<file path="config.mk">
export PLATFORM = asap7
export DESIGN_NAME = serial_subtractor
export DESIGN_NICKNAME = d
export VERILOG_FILES = /design/src/rtl/serial_subtractor.sv
export SDC_FILE = /design/constraint.sdc
export NUM_CORES = 1
export LEC_CHECK = 0
export ABC_CLOCK_PERIOD_IN_PS = 170
export BUFFER_PORTS_ARGS = -buffer_cell BUFx2_ASAP7_75t_R
export CAP_MARGIN = 10
export CORE_ASPECT_RATIO = 1.1
export CORE_MARGIN = 1
export CORE_UTILIZATION = 51
export CORNER = BC
export DETAILED_ROUTE_END_ITERATION = 12
export GPL_ROUTABILITY_DRIVEN = 0
export HOLD_SLACK_MARGIN = 6.0
export PLACE_DENSITY = 0.77
export SLEW_MARGIN = 30
export SYNTH_ARGS = -nofsm -noshare
export SYNTH_HDL_FRONTEND = slang
export SYNTH_SLANG_ARGS = --single-unit
export TNS_END_PERCENT = 1
</file>
<file path="constraint.sdc">
# times in ps, capacitances in fF
create_clock -name i_clk -period 170 [get_ports i_clk]
set_input_delay 17 -clock i_clk [delete_from_list [all_inputs] [get_ports i_clk]]
set_output_delay 17 -clock i_clk [all_outputs]
set_load 0.5 [all_outputs]
</file>
<file path="src/rtl/serial_subtractor.sv">
// Bit-serial subtractor: computes minuend - subtrahend - borrow one bit per clock, LSB first,
// through a single full-subtractor cell, with a start/busy/done handshake.
module serial_subtractor #(
    parameter int unsigned WIDTH = 8
) (
    input  logic             i_clk,
    input  logic             i_rst,
    input  logic             i_start,
    input  logic [WIDTH-1:0] i_minuend,
    input  logic [WIDTH-1:0] i_subtrahend,
    input  logic             i_borrow,
    output logic             o_busy,
    output logic             o_done,
    output logic [WIDTH-1:0] o_diff,
    output logic             o_borrow
);

    localparam int unsigned CNT_W = $clog2(WIDTH + 1);
    localparam logic [CNT_W-1:0] LAST_BIT = CNT_W'(WIDTH - 1);

    localparam logic [1:0] IDLE  = 2'd0;
    localparam logic [1:0] SHIFT = 2'd1;
    localparam logic [1:0] DONE  = 2'd2;

    logic [1:0]       state;
    logic [1:0]       state_next;
    logic [WIDTH-1:0] a_sh;
    logic [WIDTH-1:0] b_sh;
    logic [WIDTH-1:0] res_sh;
    logic             brw;
    logic [CNT_W-1:0] cnt;

    logic             d_bit;
    logic             b_out;
    logic [WIDTH-1:0] res_next;

    // Full-subtractor cell on the current LSBs; difference bit enters the result from the MSB side
    always_comb begin
        d_bit    = a_sh[0] ^ b_sh[0] ^ brw;
        b_out    = (~a_sh[0] & b_sh[0]) | (~(a_sh[0] ^ b_sh[0]) & brw);
        res_next = {d_bit, res_sh[WIDTH-1:1]};
    end

    always_ff @(posedge i_clk) begin
        if (i_rst) begin
            state <= IDLE;
        end else begin
            state <= state_next;
        end
    end

    always_comb begin
        state_next = state;
        case (state)
            IDLE:    if (i_start) state_next = SHIFT;
            SHIFT:   if (cnt == LAST_BIT) state_next = DONE;
            DONE:    state_next = IDLE;
            default: state_next = IDLE;
        endcase
    end

    // Datapath and registered handshake outputs
    always_ff @(posedge i_clk) begin
        if (i_rst) begin
            a_sh     <= '0;
            b_sh     <= '0;
            res_sh   <= '0;
            brw      <= 1'b0;
            cnt      <= '0;
            o_busy   <= 1'b0;
            o_done   <= 1'b0;
            o_diff   <= '0;
            o_borrow <= 1'b0;
        end else begin
            o_busy <= (state_next == SHIFT);
            o_done <= (state_next == DONE);
            case (state)
                IDLE: begin
                    if (i_start) begin
                        a_sh   <= i_minuend;
                        b_sh   <= i_subtrahend;
                        brw    <= i_borrow;
                        cnt    <= '0;
                        res_sh <= '0;
                    end
                end
                SHIFT: begin
                    a_sh   <= {1'b0, a_sh[WIDTH-1:1]};
                    b_sh   <= {1'b0, b_sh[WIDTH-1:1]};
                    res_sh <= res_next;
                    brw    <= b_out;
                    cnt    <= cnt + CNT_W'(1);
                    // Publish the finished word on the edge that processes the MSB
                    if (cnt == LAST_BIT) begin
                        o_diff   <= res_next;
                        o_borrow <= b_out;
                    end
                end
                default: ;
            endcase
        end
    end

endmodule

</file>
==> metrics.md, run 1 <==
| Metric | Value |
|---|---|
| Status | completed |
| Most common cell after layout, fill and taps aside | BUFx2 |
| M4 WL | 30 µm |
| Synth Net Count | 213 |
| PwrDens | 21800 mW/mm² |
| Simple-gate share of the synthesized area | 14.1% |
| Tmin final | 163 ps |
| Total CTS buffers | 5 |
| DR vias/cell | 5.93 |
| FF+latch count, synth | 39 |
| Die height | 9.49 µm |
| # clock sinks | 39 |
| Share of cells above drive strength 1 | 42.4% |
| Cell count along the critical path | 5 |
| Layout area overhead | 22.3% |
| Hold depth | 4 |
| Ys Warns | 1 |
| Lkg Pwr | 0.0187 µW |
| Setup TNS | 0 ps |
| Worst-path clk slew | 28 ps |
| Max-cap violation count | 0 |
| Crit Path Category | register to register |
| Hold crit path type | primary input to register |
| GRT Total Usage | 6.79% |
| First-pass GRT wire length | 737 µm |
| Gate Count Post-Synth | 192 |
| Slew margin rel. | 67.5% |
| CP Cell Sequence | OR3x2 -> OR4x1 -> BUFx6f -> NAND2x1 -> OA211x2 |
| Commonest cells after routing, fill and taps aside | BUFx2 (50), DFFHQNx1 (39), INVx1 (38), NAND2x1 (15), OA211x2 (12) |
| Post-CTS resize count | 0 |
| M2 Wirelength | 173 µm |
| Tcrit/Tclk final | 96.1% |
| Kind of cell adding the most delay to the critical path | simple AND/OR/NAND/NOR gates |
| FF-to-FF Start | cnt[0] |
| Io pins | 31 |
| Die area | 83.6 µm² |
| Largest family of logic cells by synthesized area | compound AO/OA/AOI/OAI gates |
| Syn avg cell area | 0.135 µm² |
| Via Count | 1772 |
| Synth top area cells | DFFHQNx1 (44%), INVx1 (6.4%), AOI221x1 (6.3%) |
| Core area | 49.2 µm² |
| CTS tree | built |
| Clk Latency, worst-skew pair | 39 ps |
| # rows | 27 |
| Grt ovf | 0 |
| Final setup margin | 6.65 ps |
| Vias in the first global route | 1726 |
| Critical path arrival | 194 ps |
| Compound-Gate Fraction of Synth Area | 29.6% |
| Initial Util | 52.8% |
| Post-Syn Area | 26.0 µm² |
| Register area share after synthesis | 43.7% |
| Largest stage delay, worst path | 42 ps |
| R2r worst-path depth | 5 |
| Area leader, netlist | DFFHQNx1 |
| WL/cell | 1.41 µm |
| H-tree depth | 2 |
| DR WL M3 | 205 µm |
| Crit Path Max Fanout | 14 |
| Final-report hold violation count | 0 |
| WP data required | 201 ps |
| Tightest Pin Transition | 104 ps |
| Adder-Cell Fraction of Synth Area | 0.785% |
| Beginning of the worst hold path | i_minuend[1] |
| FF-to-FF setup slack | 7 ps |
| DR pass1 iterations | 4 |
| Post-DP HPWL | 298 µm |
| Largest net degree at the start of global routing | 24 |
| Pwr Total | 694 µW |
| Buf/Inv on CP | 1 |
| Max Slew Vio Count | 0 |
| Top-area cell type share of the netlist area | 43.7% |
| Ant diodes | 0 |
| Total Wirelength | 422 µm |
| I/O Buffers | 30 |
| FMAX | 6.12 GHz |
| VDD IR max | 5050 µV |
| Placed cell count | 276 |
| Xor/xnor share of the synthesized area | 0% |
| Final antenna-violating net count | 0 |
| Root Driver | BUFx2 |
| DRC viols | 0 |
| Die width | 8.81 µm |
| Crit end category | register |
| Bufs on Longest Clock Path | 2 |
| Final net count | 265 |
| Crit Reg-Reg Endpoint | o_diff[0] |
| Worst clock skew | 3.90 ps |
| Post-synthesis cell type count | 29 |
| Non-Filler Instances | 299 |
| Min-Delay Endpoint | a_sh[1] |
| RSZ-0062 raised after global routing | no |
| Final setup vio count | 0 |
| Kind of start point of the critical path | register |
| CP max stage cell | DFFHQNx1 |
| Setup slack at placement | 8.08 ps |
| Iter 0 DRT Violations | 40 |
[Yosys cell counts (all sizes together)]
cell    count
FA          1
OAI21       2
AO33        1
AND3        6
AO32        7
AND2        9
OR2         1
OA211      12
OAI22       6
AOI211      1
AO22        2
OR4         2
INV        40
OA21        9
AO21        4
DFFHQN     39
OR3         3
AOI221      8
NOR3        1
NAND2      16
BUF        14
NOR2        2
AO221       6
[cells by family after synthesis]
group | count (synthesis)
flip-flops | 39
AND/OR/NAND/NOR | 40
AO/OA/AOI/OAI | 58
adder cells (fa/ha/maj) | 1
buffers and inverters | 54
[state kept, by name, summed over array words and instances, names as in the netlist]
signal	flops
state	1
o_borrow	1
brw	1
o_diff	8
o_busy	1
b_sh	8
cnt	4
a_sh	8
res_sh	7
[worst register-to-register path: stages (launching register included)]
cell      delay (ps)
DFFHQNx1          42
OR3x2             27
OR4x1             33
BUFx6f            21
NAND2x1           13
OA211x2           20
[routing by layer]
metal	vias to the layer above	global-route usage [%]	share of wire (%)
M1	762	-	-
M2	928	14.4	41
M3	63	13.6	49
M4	19	2.96	7.1
M5	0	2.05	3.1
M6	0	0	0
M7	-	0	0
[worst max-delay path by stage]
stage / from / to / slack (ps)
floorplan: cnt[0] / o_diff[4] / -3
global placement: cnt[1] / o_diff[0] / 8
detailed placement: cnt[0] / o_diff[0] / 8
CTS: o_busy / o_busy / 7
global route: cnt[1] / o_diff[0] / 2
finish: cnt[0] / o_diff[0] / 7
[where the power goes]
| part | leakage, µW | switching [µW] | internal, µW | total (µW) |
|---|---|---|---|---|
| Sequential | 0.00635 | 10.0 | 363 | 373 |
| Combinational | 0.0117 | 53.6 | 52.1 | 106 |
| Clock | 0.000582 | 118 | 96.9 | 215 |
| Total | 0.0187 | 182 | 512 | 694 |
[cell type report]
class / instances / area, µm²
Clock buffer: 7 / 0.714
Sequential cell: 39 / 11.4
Multi-Input combinational cell: 99 / 11.6
Tap cell: 54 / 1.57
Fill cell: 278 / 17.4
Inverter: 40 / 1.78
Clock inverter: 1 / 0.0729
Timing Repair Buffer: 59 / 4.68
[per-stage QoR]
stage	utilization (%)	hold slack, ps	instance area (µm²)
after floorplan	-	25.3	26.1
after global placement	60.8	38.8	29.9
after detailed placement	60.8	38.6	29.9
after CTS	64.6	6.21	31.8
after global routing	64.6	6.49	31.8
final	64.6	6.26	31.8
[repair_timing]
item | CTS | global route
setup buffers | 0 | 0
endpoints found under the hold margin | 15 | 0
hold buffers | 15 | 0
Power figures use the tool's default switching activity.
==> inputs of run 2 (changes only) <==
--- a/config.mk
+++ b/config.mk
@@ -6,7 +6,7 @@
 export NUM_CORES = 1
 export LEC_CHECK = 0
 export ABC_CLOCK_PERIOD_IN_PS = 170
-export BUFFER_PORTS_ARGS = -buffer_cell BUFx2_ASAP7_75t_R
+export BUFFER_PORTS_ARGS = -buffer_cell BUFx4_ASAP7_75t_R
 export CAP_MARGIN = 10
 export CORE_ASPECT_RATIO = 1.1
 export CORE_MARGIN = 1
==> metrics.md, run 2 (synthesized netlist as in run 1, its figures left out) <==
| Metric | Value |
|---|---|
| Vias in the first global route | 1744 |
| Lkg Pwr | 0.0196 µW |
| Tmin final | 163 ps |
| Final setup vio count | 0 |
| Non-Filler Instances | 295 |
| Setup slack at placement | 6.61 ps |
| Slew margin rel. | 82.3% |
| Crit end category | register |
| Iter 0 DRT Violations | 34 |
| Worst clock skew | 3.05 ps |
| DR WL M3 | 207 µm |
| Total Wirelength | 424 µm |
| Total CTS buffers | 5 |
| Final setup margin | 7.09 ps |
| Kind of start point of the critical path | register |
| Regs by FF count | a_sh x8, b_sh x8, o_diff x8 |
| First-pass GRT wire length | 740 µm |
| Via Count | 1786 |
| Finished Cell Area | 32.5 µm² |
| Core area | 49.2 µm² |
| Commonest cells after routing, fill and taps aside | DFFHQNx1 (39), INVx1 (38), BUFx4 (30), NAND2x1 (15), BUFx2 (14) |
| Root Driver | BUFx2 |
| RSZ-0062 raised after global routing | no |
| DR vias/cell | 6.05 |
| Bufs on Longest Clock Path | 2 |
| # rows | 27 |
| Tightest Pin Transition | 56.6 ps |
| WL/cell | 1.44 µm |
| # clock sinks | 39 |
| Tcrit/Tclk final | 95.8% |
| Uppermost layer routed | M5 |
| GRT Total Usage | 6.83% |
| Die height | 9.49 µm |
| DR pass1 iterations | 2 |
| Io pins | 31 |
| PwrDens | 21500 mW/mm² |
| Initial Util | 52.8% |
| WP data required | 202 ps |
| Area after DPL | 30.8 µm² |
| FMAX | 6.14 GHz |
| Final-report hold violation count | 0 |
| Layout fillers | 278 |
| Crit Path Max Fanout | 10 |
| M2 Wirelength | 169 µm |
| VDD IR max | 5160 µV |
| Worst-path clk slew | 27 ps |
| Max Slew Vio Count | 0 |
| Final antenna-violating net count | 0 |
| Layout area overhead | 24.9% |
| M4 WL | 34 µm |
| Ant diodes | 0 |
| Placed cell count | 276 |
| Grt ovf | 0 |
| Largest net degree at the start of global routing | 23 |
| Most common cell after layout, fill and taps aside | DFFHQNx1 |
| Share of cells above drive strength 1 | 41.5% |
| Clk Latency, worst-skew pair | 39 ps |
| DRC viols | 0 |
| Hold crit path type | primary input to register |
| CTS tree | built |
| Post-DP HPWL | 301 µm |
| Critical path arrival | 195 ps |
| Status | completed |
| Final net count | 261 |
| Die area | 83.6 µm² |
| Crit Path Category | register to register |
| Die width | 8.81 µm |
| I/O Buffers | 30 |
| H-tree depth | 2 |
| Max-cap violation count | 0 |
[run 2: cell types whose count changed in the layout (fill, tap and decap cells not counted)]
cell,delta
BUFx2,-36
BUFx4,+30
BUFx3,+1
BUFx6f,+1
[run 2: metrics by stage]
stage | utilization (%) | hold slack [ps] | setup TNS (ps) | power (µW)
2_1_floorplan | - | 25.3 | -2.97 | 461
3_3_place_gp | 62.6 | 40.1 | 0 | 491
3_5_place_dp | 62.6 | 39.8 | 0 | 491
4_1_cts | 65.5 | 8.43 | 0 | 699
5_1_grt | 66.0 | 6.88 | 0 | 716
6_report | 66.0 | 9.28 | 0 | 697
[run 2: final timing paths]
kind,cells past startpoint,slack [ps],startpoint,end
max,5,7,o_busy,b_sh[6]
min,4,9,i_minuend[6],a_sh[6]
max reg2reg,5,7,o_busy,b_sh[6]
min reg2reg,1,41,a_sh[6],a_sh[6]
[run 2: final cells by class]
cell class                      count  area, µm²  area share [%]
Timing Repair Buffer               55       5.35            16.5
Tap cell                           54       1.57            4.85
Inverter                           40       1.78            5.48
Sequential cell                    39       11.4            35.0
Multi-Input combinational cell     99       11.6            35.7
Clock inverter                      1     0.0729           0.225
Clock buffer                        7      0.714            2.20
[run 2: repair_timing]
item	4_1_cts	5_1_grt
setup buffers	0	2
setup endpoints to repair	0	1
resized for setup	0	0
endpoints found under the hold margin	13	0
hold buffers	9	0
[run 2: power breakdown]
group          leakage [µW]  switching [µW]  internal, µW
clock network      0.000582             116          97.0
registers           0.00635            10.1           363
logic                0.0127            53.5          58.2
total                0.0196             179           518
[run 2: critical path: stages, from the launching register on]
cell and delay (ps):
DFFHQNx1 49, BUFx3 27, NAND2x1 35, OAI22x1 12
AO221x1 23, INVx1 7
[run 2: routing by layer]
| metal | GRT usage (%) | vias up |
|---|---|---|
| M1 | - | 753 |
| M2 | 14.3 | 940 |
| M3 | 13.8 | 77 |
| M4 | 3.06 | 16 |
| M5 | 2.00 | 0 |
| M6 | 0 | 0 |
| M7 | 0 | - |
